<file path="config.mk">
export PLATFORM = ihp-sg13g2
export DESIGN_NAME = fetch_controller
export DESIGN_NICKNAME = d
export VERILOG_FILES = /design/src/rtl/fetch_pkg.sv /design/src/rtl/fetch_controller.sv
export SDC_FILE = /design/constraint.sdc
export NUM_CORES = 1
export LEC_CHECK = 0
export CAP_MARGIN = 10
export CORE_UTILIZATION = 65
export DETAILED_ROUTE_END_ITERATION = 8
export DONT_BUFFER_PORTS = 1
export PLACE_DENSITY = 0.92
export SLEW_MARGIN = 20
export SYNTH_ARGS = -nofsm -noshare
export SYNTH_HDL_FRONTEND = slang
export SYNTH_SLANG_ARGS = --single-unit
</file>
<file path="constraint.sdc">
create_clock -name clk -period 2.4 [get_ports clk]
set_clock_uncertainty 0.2 [all_clocks]
set_input_delay 0.48 -clock clk [delete_from_list [all_inputs] [get_ports clk]]
set_output_delay 0.48 -clock clk [all_outputs]
set_load 0.1 [all_outputs]
</file>
<file path="src/rtl/fetch_pkg.sv">
// Shared types and defaults for the instruction fetch controller.
package fetch_pkg;

    localparam int unsigned XLEN_DEF    = 64;
    localparam int unsigned INSTR_W_DEF = 32;
    localparam int unsigned PC_INC      = 4;

    typedef enum logic [1:0] {
        S_IDLE  = 2'd0,
        S_FETCH = 2'd1,
        S_HOLD  = 2'd2,
        S_DRAIN = 2'd3
    } fetch_state_e;

endpackage

</file>
<file path="src/rtl/fetch_controller.sv">
// Sequences PC advance and single-outstanding imem fetches, delivering
// instructions to decode and squashing stale responses on redirect.
module fetch_controller
    import fetch_pkg::*;
#(
    parameter int unsigned XLEN    = XLEN_DEF,
    parameter int unsigned INSTR_W = INSTR_W_DEF,
    parameter int unsigned CNT_W   = 32
) (
    input  logic               clk,
    input  logic               reset,
    input  logic [XLEN-1:0]    pc_in,
    output logic               pc_en,
    output logic               pc_src,
    output logic [XLEN-1:0]    pc_target,
    input  logic               redirect_valid,
    input  logic [XLEN-1:0]    redirect_target,
    output logic               imem_req,
    output logic [XLEN-1:0]    imem_addr,
    input  logic               imem_ack,
    input  logic [INSTR_W-1:0] imem_rdata,
    output logic               if_valid,
    output logic [INSTR_W-1:0] if_instr,
    output logic [XLEN-1:0]    if_pc,
    input  logic               if_ready,
    output logic [CNT_W-1:0]   fetch_count
);

    fetch_state_e       state, state_d;
    logic               req_d;
    logic [XLEN-1:0]    addr_d;
    logic               valid_d;
    logic [INSTR_W-1:0] instr_d;
    logic [XLEN-1:0]    ifpc_d;
    logic [CNT_W-1:0]   count_d;

    // PC control: redirect wins; sequential advance only when a live fetch returns.
    assign pc_src    = reset & redirect_valid;
    assign pc_target = redirect_target;
    assign pc_en     = reset & (redirect_valid | ((state == S_FETCH) & imem_ack));

    always_ff @(posedge clk or negedge reset) begin
        if (!reset) begin
            state       <= S_IDLE;
            imem_req    <= 1'b0;
            imem_addr   <= '0;
            if_valid    <= 1'b0;
            if_instr    <= '0;
            if_pc       <= '0;
            fetch_count <= '0;
        end else begin
            state       <= state_d;
            imem_req    <= req_d;
            imem_addr   <= addr_d;
            if_valid    <= valid_d;
            if_instr    <= instr_d;
            if_pc       <= ifpc_d;
            fetch_count <= count_d;
        end
    end

    always_comb begin
        state_d = state;
        req_d   = imem_req;
        addr_d  = imem_addr;
        valid_d = if_valid;
        instr_d = if_instr;
        ifpc_d  = if_pc;
        count_d = fetch_count;

        unique case (state)
            // A redirect here means pc_in is stale; sample it one cycle later.
            S_IDLE: begin
                if (!redirect_valid) begin
                    state_d = S_FETCH;
                    addr_d  = pc_in;
                    req_d   = 1'b1;
                end
            end
            S_FETCH: begin
                if (imem_ack) begin
                    req_d = 1'b0;
                    if (redirect_valid) begin
                        state_d = S_IDLE;
                    end else begin
                        instr_d = imem_rdata;
                        ifpc_d  = imem_addr;
                        valid_d = 1'b1;
                        state_d = S_HOLD;
                    end
                end else if (redirect_valid) begin
                    state_d = S_DRAIN;
                end
            end
            S_DRAIN: begin
                if (imem_ack) begin
                    req_d   = 1'b0;
                    state_d = S_IDLE;
                end
            end
            // A handshake coinciding with a redirect still counts; decode squashes it.
            S_HOLD: begin
                if (if_ready) begin
                    count_d = fetch_count + CNT_W'(1);
                end
                if (if_ready || redirect_valid) begin
                    valid_d = 1'b0;
                    state_d = S_IDLE;
                end
            end
            default: state_d = S_IDLE;
        endcase
    end

endmodule

</file>
==> impl_metrics.ini <==
[outcome]
outcome = finished, violations left
violations = fanout limit

[sta]
slew_headroom_pct = 79.08
slew_viol_final = 0
fin_setup_tns_ns = 0
rsz0062_at_grt = false
fin_crit_sh_pct = 78.98
worst_pin_slew_ns = 0.5245
setup_violations = 0
max_freq_ghz = 0.5275
drv_fanout = 1
finalHoldViolations = 0
timing.final.crit_period_ns = 1.896

[clock_tree]
root_buffer = buf_8
clockBufferDepth = 3
clk_pin_slew_ns = 0.03
cts_resized = 0
clkLatencyLatePin_ns = 0.37
htreeDepth = 5
cts_tree = built
cts_buffers = 49
hold_buffers = 0
cts_sinks = 196
postCtsSetupRepairBufs = 0

[global_route]
antenna_found_initial = 0
grt_usage_pct = 11.01
metal2_usage_pct = 28.54
grt_pass1_wl_um = 40560
grt_max_degree = 199
grtUsagemetal4_pct = 0.3462
grt_pass1_vias = 4599
grt-ovfl-total = 0
busiest_layer = Metal2
grtUsagemetal3_pct = 16.46

[synth]
synth_cell_types = 25
yosysSeqAreaShare_pct = 66.92
synthMuxAreaShare_pct = 20.23
ys.flop_type = dfrbpq_1
synth-xor-area-share_pct = 3.237
synth_area_leader_cell = dfrbpq_1
syn_inst = 547
yosys.area_share.simple_pct = 4.072
syn-num-nets = 712
netlist_top_cells_area = dfrbpq_1 67%, mux2_1 20%, buf_1 3.7%
syn_area_per_cell_sq_um = 26.23
ys_ff_latch = 196
yosys.area.top_type_share_pct = 66.92
synth_comb_area_leader = multiplexers
ys_warn_count = 1
synth_area_sq_mm = 0.01435
synth_compound_area_share_pct = 0.4679

[placed_design]
port_buffers = 0
dp_cells = 513
dpl.hpwl_um = 21140
routabilityCongestion = 0.5877

[floorplanning]
nWellTaps = 0
die_h_um = 183.6
initial_core_util_pct = 67.57
ios = 425
die_x_um = 183.6
coreArea_sq_mm = 0.02124
rows = 38
dieArea_sq_mm = 0.03370

[job]
drv_cap = 0

[cells_and_area]
layout_common_cells = 196 x dfrbpq_1, 160 x mux2_1, 45 x buf_1
syn_to_final_growth_pct = 8.915
drive_above_1_share_pct = 11.13
n_antenna_cell = 0
fillers = 736
nNetsFinal = 729
regArea_sq_mm = 0.009602
instances_no_fill = 566
layout_commonest_cell = dfrbpq_1
multi_input_area_sq_mm = 0.004019

[route]
drtIter0Drc = 319
avgRoutedWirePerCell_um = 50.13
postRouteWirelength_um = 28380
vias = 4333
ant_nets = 0
via_per_inst = 7.655
dr.pass1.iters = 4
drc = 0

[pwr]
power_w = 0.01609
power_density_mw_per_mm2 = 1030
p_leak_nw = 493.6
peakVddDrop_v = 0.004923

[setup_path]
crit_arrival_ns = 1.22
path_max_fanout = 6
path_class = flop to primary output
cp.required_ns = 1.72
reg2reg_to = if_pc[35]
start_kind = flop
r2r_slack_ns = 0.66
timing.rr.start = state[0]
reg2regPathDepth = 5
end_kind = primary output

[min_path]
hp-class = input pin to asynchronous set/reset pin
[synth_stat cells (3+ instances only)]
| cell | number |
|---|---|
| and2_1 | 3 |
| and4_1 | 4 |
| buf_1 | 74 |
| buf_2 | 11 |
| dfrbpq_1 | 196 |
| inv_1 | 7 |
| mux2_1 | 160 |
| nand2_1 | 14 |
| nand3_1 | 7 |
| nand4_1 | 9 |
| nor2_1 | 4 |
| nor3_1 | 6 |
| nor3_2 | 3 |
| o21ai_1 | 5 |
| xnor2_1 | 25 |
| xor2_1 | 7 |
[critical path, stage by stage (launching register included)]
cell,delay (ns)
dfrbpq_1,0.24
nand2_1,0.11
nor2_1,0.08
o21ai_1,0.07
inv_1,0.34
[area by class of cell]
type,count,share of cell area (%)
Clock inverter,4,0.1393
Clock buffer,49,9.625
Timing Repair Buffer,54,2.833
Multi-Input combinational cell,256,25.72
Sequential cell,196,61.44
Inverter,7,0.2438
[routing by layer]
layer	wire [um]	vias up
Metal4	531	2
Metal1	-	2030
Metal2	15590	2207
Metal3	12230	94
Metal5	20	-
[how the worst max path moves through the flow]
stage / cells after the start / slack [ns] / to / from
2_1_floorplan: 6 / 0.59 / fetch_count[14] / fetch_count[5]
3_3_place_gp: 5 / 0.48 / if_pc[39] / imem_ack
3_5_place_dp: 5 / 0.43 / if_pc[47] / imem_ack
4_1_cts: 4 / 0.46 / pc_en / state[0]
5_1_grt: 4 / 0.38 / pc_en / state[0]
6_report: 4 / 0.50 / pc_en / state[0]
[through the flow]
| step | hold slack [ns] | util (%) | worst slack [ns] | instance area (sq um) |
|---|---|---|---|---|
| after floorplan | 0.1425 | - | 0.5920 | 14350 |
| after global placement | 0.09486 | 66.40 | 0.4779 | 14100 |
| after detailed placement | 0.1020 | 66.40 | 0.4305 | 14100 |
| after CTS | 0.009043 | 73.59 | 0.4618 | 15630 |
| after global routing | 0.0009185 | 73.59 | 0.3790 | 15630 |
| final | 0.02167 | 73.59 | 0.5044 | 15630 |
[cells by family (layout without fill, tap and decap cells)]
family,count (synthesis),in the layout
flip-flops,196,196
AND/OR/NAND/NOR,57,57
multiplexers,160,160
AO/OA/AOI/OAI,7,7
buffers and inverters,95,114
XOR/XNOR,32,32
[registers in the layout, indices dropped and copies added (netlist names)]
name and count:
if_pc 64, imem_addr 64, fetch_count 32, if_instr 32
state 2, if_valid 1, imem_req 1
[report_power, final]
group          internal (W)  switching (W)
Sequential          0.00632        0.00550
Combinational      0.000831       0.000484
Clock               0.00198       0.000972
Power figures use the tool's default switching activity.
